[src/rtl/traffic_ctrl.sv]
// Toy-track traffic light sequencer: red -> green -> yellow timed by a tick
// strobe, with a blinking-yellow fault mode and a lights-off idle state.
module traffic_ctrl #(
   parameter int RED_T    = 6,
   parameter int GREEN_T  = 8,
   parameter int YELLOW_T = 2,
   parameter int CW       = 8
) (
   input  logic       clk,
   input  logic       rst,
   input  logic       tick,
   input  logic       run,
   input  logic       fault,
   output logic [1:0] code,
   output logic       phase_start
);

   typedef enum logic [2:0] {
      S_OFF     = 3'd0,
      S_RED     = 3'd1,
      S_GREEN   = 3'd2,
      S_YELLOW  = 3'd3,
      S_BLK_ON  = 3'd4,
      S_BLK_OFF = 3'd5
   } state_t;

   localparam logic [1:0] CODE_RED    = 2'b00;
   localparam logic [1:0] CODE_YELLOW = 2'b01;
   localparam logic [1:0] CODE_GREEN  = 2'b10;
   localparam logic [1:0] CODE_DARK   = 2'b11;

   localparam logic [CW-1:0] RED_LAST    = CW'(RED_T - 1);
   localparam logic [CW-1:0] GREEN_LAST  = CW'(GREEN_T - 1);
   localparam logic [CW-1:0] YELLOW_LAST = CW'(YELLOW_T - 1);
   localparam logic [CW-1:0] CNT_ZERO    = {CW{1'b0}};

   state_t        state_q, state_d;
   logic [CW-1:0] cnt_q, cnt_d;
   logic [1:0]    code_q, code_d;
   logic          phase_start_q, phase_start_d;

   function automatic logic [1:0] code_of(input state_t s);
      logic [1:0] c;
      case (s)
         S_OFF:     c = CODE_DARK;
         S_RED:     c = CODE_RED;
         S_GREEN:   c = CODE_GREEN;
         S_YELLOW:  c = CODE_YELLOW;
         S_BLK_ON:  c = CODE_YELLOW;
         S_BLK_OFF: c = CODE_DARK;
         default:   c = CODE_DARK;
      endcase
      return c;
   endfunction

   // Next-state and counter logic; priority is fault, then run, then tick timing.
   always_comb begin
      state_d = state_q;
      cnt_d   = cnt_q;
      case (state_q)
         S_OFF: begin
            cnt_d = CNT_ZERO;
            if (fault) begin
               state_d = S_BLK_ON;
            end else if (run) begin
               state_d = S_RED;
            end else begin
               state_d = S_OFF;
            end
         end
         S_RED, S_GREEN, S_YELLOW: begin
            if (fault) begin
               state_d = S_BLK_ON;
               cnt_d   = CNT_ZERO;
            end else if (!run) begin
               state_d = S_OFF;
               cnt_d   = CNT_ZERO;
            end else if (tick) begin
               if (state_q == S_RED && cnt_q == RED_LAST) begin
                  state_d = S_GREEN;
                  cnt_d   = CNT_ZERO;
               end else if (state_q == S_GREEN && cnt_q == GREEN_LAST) begin
                  state_d = S_YELLOW;
                  cnt_d   = CNT_ZERO;
               end else if (state_q == S_YELLOW && cnt_q == YELLOW_LAST) begin
                  state_d = S_RED;
                  cnt_d   = CNT_ZERO;
               end else begin
                  cnt_d = cnt_q + CW'(1'b1);
               end
            end else begin
               cnt_d = cnt_q;
            end
         end
         S_BLK_ON, S_BLK_OFF: begin
            cnt_d = CNT_ZERO;
            if (fault) begin
               if (tick) begin
                  state_d = (state_q == S_BLK_ON) ? S_BLK_OFF : S_BLK_ON;
               end else begin
                  state_d = state_q;
               end
            end else if (run) begin
               // Leaving blink always restarts the sequence at red.
               state_d = S_RED;
            end else begin
               state_d = S_OFF;
            end
         end
         default: begin
            state_d = S_OFF;
            cnt_d   = CNT_ZERO;
         end
      endcase
   end

   // Output registers are loaded from the next state so they track state_q exactly.
   always_comb begin
      code_d        = code_of(state_d);
      phase_start_d = (state_d != state_q);
   end

   // State, counter and output registers.
   always_ff @(posedge clk or posedge rst) begin
      if (rst) begin
         state_q       <= S_OFF;
         cnt_q         <= CNT_ZERO;
         code_q        <= CODE_DARK;
         phase_start_q <= 1'b0;
      end else begin
         state_q       <= state_d;
         cnt_q         <= cnt_d;
         code_q        <= code_d;
         phase_start_q <= phase_start_d;
      end
   end

   assign code        = code_q;
   assign phase_start = phase_start_q;

endmodule

[config.mk]
export PLATFORM = asap7
export DESIGN_NAME = traffic_ctrl
export DESIGN_NICKNAME = d
export VERILOG_FILES = /design/src/rtl/traffic_ctrl.sv
export SDC_FILE = /design/constraint.sdc
export NUM_CORES = 1
export LEC_CHECK = 0
export ABC_AREA = 1
export BUFFER_PORTS_ARGS = -buffer_cell BUFx2_ASAP7_75t_R
export CAP_MARGIN = 20
export CORE_ASPECT_RATIO = 0.9
export CORE_MARGIN = 2
export CORE_UTILIZATION = 50
export CORNER = TC
export DETAILED_ROUTE_END_ITERATION = 7
export PLACE_DENSITY = 0.75
export SLEW_MARGIN = 5
export SYNTH_ARGS = -nofsm -noshare
export SYNTH_HDL_FRONTEND = slang
export SYNTH_SLANG_ARGS = --single-unit
[constraint.sdc]
# times in ps, capacitances in fF
create_clock -name clk -period 860 [get_ports clk]
set_clock_uncertainty 20 [all_clocks]
set_input_delay 215 -clock clk [delete_from_list [all_inputs] [get_ports clk]]
set_output_delay 215 -clock clk [all_outputs]
set_load 1 [all_outputs]
==> results of run 1 <==
-- power by group through the flow --
| stage | Clock, µW | Sequential (µW) | Combinational [µW] |
|---|---|---|---|
| 6_report | 13.6 | 14.4 | 7.54 |
| 5_1_grt | 14.5 | 14.5 | 8.06 |
| 4_1_cts | 13.7 | 14.4 | 7.62 |
| 3_5_place_dp | 0 | 14.8 | 7.61 |
| 3_3_place_gp | 0 | 14.8 | 7.50 |
| 2_1_floorplan | 0 | 14.3 | 7.39 |
-- cell families after synthesis --
| kind of cell | Yosys count | share of synthesized area |
|---|---|---|
| xor+xnor | 9 | 0.0913 |
| simple gates | 42 | 0.277 |
| compound gates | 25 | 0.188 |
| buf+inv | 25 | 0.105 |
| other cells | 1 | 0.00277 |
| flops | 14 | 0.336 |
-- layer usage --
metal,up-vias,global-route usage
M1,389,-
M2,509,0.0808
M3,45,0.0609
M4,6,0.00870
M5,0,0.0178
M6,0,0
M7,-,0
-- cell type report --
type / instances / area, µm²
clock buffer: 4 / 0.394
timing repair buffer: 7 / 0.510
tie: 14 / 0.612
multi-input combinational: 76 / 8.79
sequential: 14 / 5.31
tap: 38 / 1.11
fill: 171 / 12.2
inverter: 20 / 0.962
-- cells in the final DEF (no fill, tap or decap), drive strengths merged, types with 3 or more instances in the layout --
cell,instances
TIEHI,14
AOI21,7
OAI22,5
NAND3,3
BUF,11
NAND2,17
OAI21,9
NOR3,3
XOR2,5
NOR2,8
DFFASRHQN,14
INV,20
XNOR2,4
OR3,5
-- cell usage after synthesis, types with 2 or more instances --
| library cell | instances |
|---|---|
| NOR3x1 | 3 |
| NAND3x1 | 3 |
| INVx1 | 15 |
| INVx2 | 4 |
| XOR2x2 | 5 |
| OA21x2 | 2 |
| AO21x1 | 2 |
| NAND2x1 | 14 |
| AOI21x1 | 7 |
| BUFx2 | 2 |
| OR2x2 | 2 |
| OAI21x1 | 9 |
| NAND2x2 | 3 |
| NOR2x1 | 8 |
| XNOR2x2 | 4 |
| OR3x1 | 4 |
| BUFx6f | 2 |
| DFFASRHQNx1 | 14 |
| OAI22x1 | 5 |
-- how the worst min path moves through the flow --
stage / to / slack, ps / cells past startpoint / from
4_1_cts: cnt_q[0] / 47 / 1 / cnt_q[0]
5_1_grt: cnt_q[4] / 50 / 1 / cnt_q[4]
3_5_place_dp: cnt_q[0] / 49 / 1 / cnt_q[0]
6_report: cnt_q[0] / 46 / 1 / cnt_q[0]
3_3_place_gp: cnt_q[0] / 48 / 1 / cnt_q[0]
2_1_floorplan: cnt_q[0] / 44 / 1 / cnt_q[0]
-- through the flow --
stage | utilization | worst slack (ps) | cells | area (µm²)
after detailed placement | 0.578 | 409 | 169 | 17.3
after global placement | 0.578 | 413 | 169 | 17.3
after global routing | 0.591 | 455 | 173 | 17.7
after CTS | 0.591 | 460 | 173 | 17.7
final | 0.591 | 459 | 173 | 17.7
after floorplan | - | 431 | 129 | 16.4
-- state kept, by name, indices dropped and copies added, names as in the netlist --
| signal | flops |
|---|---|
| code | 2 |
| phase_start | 1 |
| state_q | 3 |
| cnt_q | 8 |
==> run summary, run 1 <==
Clock period minus final worst setup slack - 401 ps
Top cell type by total area after synthesis - DFFASRHQNx1
Vias in the first global route - 862
Worst hold slack - 46.3 ps
Part of the power in combinational logic - 0.212
Clock tree sinks - 14
Clock share of power - 0.383
Setup crit start kind - input port
Area share of the largest cell type after synthesis - 0.336
Final count of pins violating max slew - 0
Library cells used by synthesis - 27
CP endpoint - cnt_q[6]
GRT Util Overall - 0.0343
Number of gates on the worst path with buffers counted - 9
P_leak - 0.0120 µW
Number of clock buffers inserted by TritonCTS - 3
Uppermost layer routed - M5
Root buffer cell - BUFx2
Proportion of layout cells with a drive suffix above 1 - 0.259
M4 routed wirelength - 15 µm
Family with the most delay on the worst path - simple AND/OR/NAND/NOR gates
Sw Share - 0.334
Max rail drop VDD - 1520 µV
Reg-to-reg setup timing slack - 528 ps
Syn-to-layout area delta - 11.9%
Die X-Extent - 9.93 µm
HPWL after DPL - 202 µm
Dominant synthesized flop cell - DFFASRHQNx1
Total routed wirelength - 240 µm
Max clock buf depth - 2
Worst hold path type - flip-flop to flip-flop
Number of input and output port buffers inserted - 7
Vias after detailed routing - 949
Switching Power - 11.9 µW
Share of synthesized area occupied by flip-flops and latches - 0.336
RR Endpoint - cnt_q[6]
Die outline area - 92.6 µm²
Maximum clock frequency - 2.49 GHz
Length of the first detailed-routing pass in iterations - 2
Total number of nets in the final design - 141
Die boundary height - 9.33 µm
Worst R2R Start - state_q[0]
Worst slew pin tran - 121 ps
Gates resized, CTS repair - 0
Critical Path RT - 863 ps
Internal - 23.7 µW
Ordered list of cells on the worst path - BUFx2 > INVx1 > NAND2x1 > OR3x2 > INVx3 > AND2x4 > NAND2x2 > OR2x2 > OAI22x1
Ratio of total power to cell area - 2010 nW/µm²
Clock edge transition at the registers on the reported setup and hold paths - 26 ps
Post-Synthesis Mean Instance Area - 0.136 µm²
Drt wl/cell - 1.39 µm
Sequential power share - 0.405
Setup repair bufs after CTS - 0
Share of async-settable or async-resettable flops after synthesis - 1.00
Tightest slew margin relative to the limit - 0.621
Setup-failing EPs final - 0
Wire length of the first global-routing pass - 408 µm
Residual DRC - 0
Cell Area, Synth - 15.8 µm²
Number of synthesis warnings - 1
Total power - 35.6 µW
#FFs+latches synth - 14
Number of cell rows - 19
Insertion delay to the later sink of the worst-skew pair - 43 ps
Category of the worst setup path capture point - flip-flop
Wire length the detailed router placed on M2 - 99 µm
Final-layout setup total negative slack - 0 ps
Delay contributed by the slowest stage of the critical path - 49 ps
N_diodes - 0
Worst setup path startpoint - fault
Detailed Route Iter0 Violations - 24
Detail-routed via count per cell - 5.49
TritonCTS clock tree - done
Highest net fanout along the worst path - 6
Number of hold-slack violations in the final timing report - 0
Area of the core - 29.9 µm²
Arrival time of the worst setup path - 404 ps
RSZ-0062 raised after global routing - no
Biggest area contributors in the synthesized netlist - DFFASRHQNx1, NAND2x1, OAI21x1
Wire length on M3 - 115 µm
Syn Inst Count - 116
Status - finished, final reports clean
Starting density of the core - 0.528
Maximum level of the CTS H-tree - 1
Number of max-cap violations - 0
Post-detailed-route count of antenna-violating nets - 0
Share of the cycle needed by the critical path after routing - 0.466
Gp weighted congestion - 0.478
Crit path buffers/inverters - 3
Cts hold-fix bufs - 0
Number of top-level design ports - 8
Count of cells along the worst register-to-register path - 8
Maximum number of pins on one net before global-route repair - 15
Critical path type - input port to flip-flop
Slowest cell on the critical path - OR3x2
GRT overflow - 0
Note: power is estimated with default switching activity, not from simulation.
==> run 2: changes to the inputs <==
==> constraint.sdc (replaced) <==
# times in ps, capacitances in fF
create_clock -name clk -period 370 [get_ports clk]
set_clock_uncertainty 20 [all_clocks]
set_input_delay 92.5 -clock clk [delete_from_list [all_inputs] [get_ports clk]]
set_output_delay 92.5 -clock clk [all_outputs]
set_load 1 [all_outputs]
==> run 2 against run 1 <==
Net effect:
- total power is 130% higher
- clock power increased by 130%
- sequential power rose by 130%
- cell count is 1.2% higher
- critical path depth is 1 lower
- global-route usage about the same
- register-to-register slack got worse by 480 ps
- non-clock buffer count grew 2
- final area up 0.99%
- via count is 1.3% higher
- worst setup slack worse by 410 ps
- combinational power up 140%
==> run summary, run 2 (synthesis gave the netlist of run 1 again) <==
Starting density of the core - 0.528 (unchanged)
Maximum number of pins on one net before global-route repair - 15 (unchanged)
P_leak - 0.0123 µW (+2.8%)
Insertion delay to the later sink of the worst-skew pair - 42 ps (about the same)
Tightest slew margin relative to the limit - 0.619 (-0.00144)
RSZ-0062 raised after global routing - no
Commonest non-fill, non-tap cell in the layout - INVx1
Gp weighted congestion - 0.490 (+2.5%)
Storage cell area - 5.31 µm² (unchanged)
Critical path type - flip-flop to flip-flop
Detail-routed via count per cell - 5.49 (+0.11%)
Area of the core - 29.9 µm² (unchanged)
Max FFs per register - 8 (unchanged)
Setup repair bufs after CTS - 0 (unchanged)
Number of hold-slack violations in the final timing report - 0 (unchanged)
Clock edge transition at the registers on the reported setup and hold paths - 25 ps (about the same)
Number of max-cap violations - 0 (unchanged)
Length of the first detailed-routing pass in iterations - 2 (unchanged)
Number of clock buffers inserted by TritonCTS - 3 (unchanged)
Maximum clock frequency - 3.09 GHz
Fill cell count - 166 (-2.9%)
Root buffer cell - BUFx2
Reg with most FFs - cnt_q
Setup crit start kind - flip-flop
Setup-failing EPs final - 0 (unchanged)
Arrival time of the worst setup path - 328 ps (-75 ps)
N_diodes - 0 (unchanged)
Die outline area - 92.6 µm² (unchanged)
Category of the worst setup path capture point - flip-flop
Cts hold-fix bufs - 0 (unchanged)
Highest net fanout along the worst path - 7 (+1)
GRT Util Overall - 0.0341 (-0.000223)
Die X-Extent - 9.93 µm (unchanged)
Critical Path RT - 375 ps (-488 ps)
Post-detailed-route count of antenna-violating nets - 0 (unchanged)
Worst slew pin tran - 122 ps (+0.460 ps)
Residual DRC - 0 (unchanged)
Share of the cycle needed by the critical path after routing - 0.874
Final count of pins violating max slew - 0 (unchanged)
Status - finished, final reports clean
Highest-count cells in the layout ignoring fill and taps - INVx1, NAND2x1, DFFASRHQNx1, TIEHIx1, BUFx2
Max rail drop VDD - 2890 µV (+90%)
Syn-to-layout area delta - 13.0%
Die boundary height - 9.33 µm (unchanged)
Ratio of total power to cell area - 4640 nW/µm² (+130%)
Gates resized, CTS repair - 0 (unchanged)
Vias in the first global route - 905 (+5.0%)
Clock tree sinks - 14 (unchanged)
HPWL after DPL - 195 µm (-3.6%)
Vias after detailed routing - 961 (+1.3%)
GRT overflow - 0 (unchanged)
Final-layout setup total negative slack - 0 ps (unchanged)
Wire length of the first global-routing pass - 409 µm (+0.25%)
Max clock buf depth - 2 (unchanged)
Multi-input combinational cell area - 8.79 µm² (unchanged)
Clock period minus final worst setup slack - 323 ps
Total number of nets in the final design - 143 (+1.4%)
Worst hold slack - 47.7 ps (+1.40 ps)
Detailed Route Iter0 Violations - 3 (-88%)
Number of top-level design ports - 8 (unchanged)
Number of cell rows - 19 (unchanged)
Number of input and output port buffers inserted - 7 (unchanged)
Total routed wirelength - 236 µm (-1.7%)
Proportion of layout cells with a drive suffix above 1 - 0.270 (+0.0108)
Drt wl/cell - 1.35 µm (-2.8%)
Worst hold path type - flip-flop to flip-flop
TritonCTS clock tree - done
Maximum level of the CTS H-tree - 1 (unchanged)
[run 2: cell types whose count changed in the layout (fill, tap and decap cells not counted), sizes merged]
cell,delta
BUF,+2
[run 2: layout make-up]
type	instances	share of cell area
tie	14	0.0343
multi-input combinational	76	0.492
clock buffer	4	0.0220
sequential	14	0.297
timing repair buffer	9	0.0384
inverter	20	0.0539
tap	38	0.0620
[run 2: critical path, cell delays in order (launching register included)]
cell and delay, ps:
DFFASRHQNx1 101, NAND2x2 32, INVx2 10, OR3x2 45, INVx3 13, AND2x4 20
NAND2x2 9, OR2x2 35, OAI21x1 18
[run 2: power breakdown]
part | internal [µW] | total (µW) | switching [µW]
sequential | 31.2 | 33.3 | 2.14
combinational | 6.94 | 18.2 | 11.2
clock | 17.3 | 31.5 | 14.2
total | 55.4 | 83.0 | 27.5
[run 2: worst paths after layout]
check / from / end / slack, ps / cells past startpoint
worst min-delay path: cnt_q[0] / cnt_q[0] / 48 / 1
worst min register to register: cnt_q[0] / cnt_q[0] / 48 / 1
worst max register to register: state_q[0] / cnt_q[7] / 47 / 8
max in group asynchronous: rst / code[1] / 218 / 2
worst max-delay path: state_q[0] / cnt_q[7] / 47 / 8
min in group asynchronous: rst / state_q[0] / 54 / 2
[run 2: per-layer routing]
layer  global-route usage  vias up  wire length (µm)
M7                      0        -                 0
M6                      0        0                 0
M5                 0.0187        0                 8
M4                0.00870        6                14
M3                 0.0622       34               112
M2                 0.0774      528               101
M1                      -      393                 -
[run 2: per-stage QoR]
step	cells	total power [µW]	worst slack [ps]	cell area [µm²]	utilization
finish	175	83.0	46.5	17.9	0.597
global placement	171	52.4	45.0	17.5	0.584
floorplan	129	50.3	63.9	16.4	-
detailed placement	171	52.7	40.7	17.5	0.584
global route	175	86.4	38.2	17.9	0.597
CTS	175	83.5	45.2	17.9	0.597
==> run 3: changes to the inputs <==
--- a/config.mk
+++ b/config.mk
@@ -13,7 +13,7 @@
 export CORE_UTILIZATION = 50
 export CORNER = TC
 export DETAILED_ROUTE_END_ITERATION = 7
-export PLACE_DENSITY = 0.75
+export PLACE_DENSITY = 0.7
 export SLEW_MARGIN = 5
 export SYNTH_ARGS = -nofsm -noshare
 export SYNTH_HDL_FRONTEND = slang
==> run 3 against run 2 <==
Net effect:
- maximum frequency grew 0.35%
- largest power group unchanged
- die area is the same
- routed wire length grew 1.3%
- first-iteration DRC count grew to 3.3 times the previous value
- utilization shrank 0.58 points
- critical path depth is the same
==> run summary, run 3 (synthesis gave the netlist of run 1 again) <==
Peak-usage layer in the global routing report - M2
Worst R2R Start - state_q[0]
Internal - 46.5 µW (-16%)
Maximum number of pins on one net before global-route repair - 15 (unchanged)
Worst slew pin tran - 125 ps (+3.60 ps)
Clock tree sinks - 14 (unchanged)
Max FFs per register - 8 (unchanged)
Number of top-level design ports - 8 (unchanged)
Length of the first detailed-routing pass in iterations - 2 (unchanged)
Reg with most FFs - cnt_q
Commonest non-fill, non-tap cell in the layout - INVx1
Status - finished, final reports clean
Worst hold slack - 48.0 ps (+0.294 ps)
Die boundary height - 9.33 µm (unchanged)
RR Endpoint - phase_start
Source of the worst hold timing path - cnt_q[0]
Insertion delay to the later sink of the worst-skew pair - 41 ps (about the same)
TritonCTS clock tree - done
Maximum clock frequency - 3.10 GHz (+0.35%)
GRT overflow - 0 (unchanged)
Drt wl/cell - 1.37 µm (+1.9%)
Critical path type - flip-flop to flip-flop
Non-Filler Instances - 174 (-0.57%)
Number of max-cap violations - 0 (unchanged)
Highest net fanout along the worst path - 6 (-1)
Residual DRC - 0 (unchanged)
Worst hold path type - flip-flop to flip-flop
Syn-to-layout area delta - 11.9%
Vias in the first global route - 961 (+6.2%)
Setup repair bufs after CTS - 0 (unchanged)
Switching Power - 26.7 µW (-3.1%)
Ratio of total power to cell area - 4140 nW/µm² (-11%)
Total routed wirelength - 239 µm (+1.3%)
Reg-to-reg setup timing slack - 48 ps (about the same)
M3 Resource Use GR - 0.0612 (-0.000993)
Die X-Extent - 9.93 µm (unchanged)
Proportion of layout cells with a drive suffix above 1 - 0.265 (-0.00537)
Gp weighted congestion - 0.492 (+0.53%)
Highest-count cells in the layout ignoring fill and taps - INVx1, NAND2x1, DFFASRHQNx1, TIEHIx1, BUFx2
Wire length of the first global-routing pass - 419 µm (+2.4%)
Placed instance count - 171 (unchanged)
Sequential power share - 0.453 (+0.051)
Starting density of the core - 0.528 (unchanged)
Cts hold-fix bufs - 0 (unchanged)
Detail-routed via count per cell - 5.56 (+1.3%)
Maximum level of the CTS H-tree - 1 (unchanged)
Share of the cycle needed by the critical path after routing - 0.871 (-0.00305)
Sw Share - 0.364 (+0.0325)
Worst hold path depth - 1 (unchanged)
HPWL after DPL - 201 µm (+3.3%)
Post-detailed-route count of antenna-violating nets - 0 (unchanged)
Total number of nets in the final design - 143 (unchanged)
Max clock buf depth - 2 (unchanged)
N_diodes - 0 (unchanged)
Count of cells along the worst register-to-register path - 8 (unchanged)
GR Util M4 - 0.00914 (+0.000435)
P_leak - 0.0121 µW (-1.9%)
Number of input and output port buffers inserted - 7 (unchanged)
Arrival time of the worst setup path - 330 ps (+2 ps)
Number of hold-slack violations in the final timing report - 0 (unchanged)
Clock share of power - 0.297 (-0.083)
Max rail drop VDD - 2070 µV (-28%)
Critical Path RT - 377 ps (+3 ps)
RSZ-0062 raised after global routing - no
Number of cell rows - 19 (unchanged)
Final-layout setup total negative slack - 0 ps (unchanged)
Setup crit start kind - flip-flop
Setup-failing EPs final - 0 (unchanged)
M2 routing resource usage after global routing - 0.0823 (+0.00490)
Terminating pin of the worst hold path - cnt_q[0]
Part of the power in combinational logic - 0.250 (+0.031)
GRT Util Overall - 0.0342 (+0.000145)
Die outline area - 92.6 µm² (unchanged)
Clock edge transition at the registers on the reported setup and hold paths - 24 ps (about the same)
Worst setup path startpoint - state_q[0]
Area of the core - 29.9 µm² (unchanged)
Gates resized, CTS repair - 0 (unchanged)
Number of clock buffers inserted by TritonCTS - 3 (unchanged)
Fill cell count - 185 (+11%)
Detailed Route Iter0 Violations - 10 (+7)
Final count of pins violating max slew - 0 (unchanged)
Root buffer cell - BUFx2
Tightest slew margin relative to the limit - 0.608 (-0.0113)
Vias after detailed routing - 968 (+0.73%)
Category of the worst setup path capture point - flip-flop
Clock period minus final worst setup slack - 322 ps (-1.13 ps)
-- run 3: changes by cell type in the layout (fill, tap and decap cells not counted) --
cell | previous run | this run
BUFx8 | 1 | 0
-- run 3: power by group through the flow --
stage	clock network (µW)	registers [µW]	logic (µW)
CTS	22.3	33.2	18.5
finish	21.7	33.2	18.3
global placement	0	34.1	18.4
global route	23.7	33.3	19.5
floorplan	0	33.2	17.2
detailed placement	0	34.1	18.4
-- run 3: per-stage QoR --
step	instance area, µm²	setup slack (ps)	utilization	total power, µW
final	17.7	47.6	0.591	73.2
after global routing	17.7	39.1	0.591	76.6
after CTS	17.7	47.2	0.591	74.0
after detailed placement	17.5	41.6	0.584	52.6
after global placement	17.5	45.4	0.584	52.4
after floorplan	16.4	63.9	-	50.3
-- run 3: area by class of cell --
cell class	instances	area, µm²	share of cell area
multi-input cells	76	8.79	0.497
flip-flops and latches	14	5.31	0.300
well taps	38	1.11	0.0627
inverters	20	0.962	0.0544
repair buffers	9	0.685	0.0387
tie cells	14	0.612	0.0346
clock buffers	3	0.219	0.0124
-- run 3: layer usage --
| metal | share of wire | wire length (µm) |
|---|---|---|
| M7 | 0 | 0 |
| M6 | 0 | 0 |
| M3 | 0.44 | 106 |
| M2 | 0.47 | 112 |
| M5 | 0.025 | 6 |
| M4 | 0.059 | 14 |
-- run 3: worst max path at each step --
stage	to	cells past startpoint	slack [ps]
final	phase_start	8	48
after global routing	phase_start	8	39
after CTS	phase_start	8	47
after detailed placement	cnt_q[7]	9	42
after global placement	cnt_q[7]	9	45
after floorplan	cnt_q[2]	9	64
-- run 3: worst max-delay path, cell delays in order (launching register included) --
cell         delay, ps
DFFASRHQNx1         95
BUFx3               39
INVx2               16
AND3x1              30
NAND3x1             16
OAI21x1             17
AOI21x1             24
XOR2x2              37
NAND2x2             12
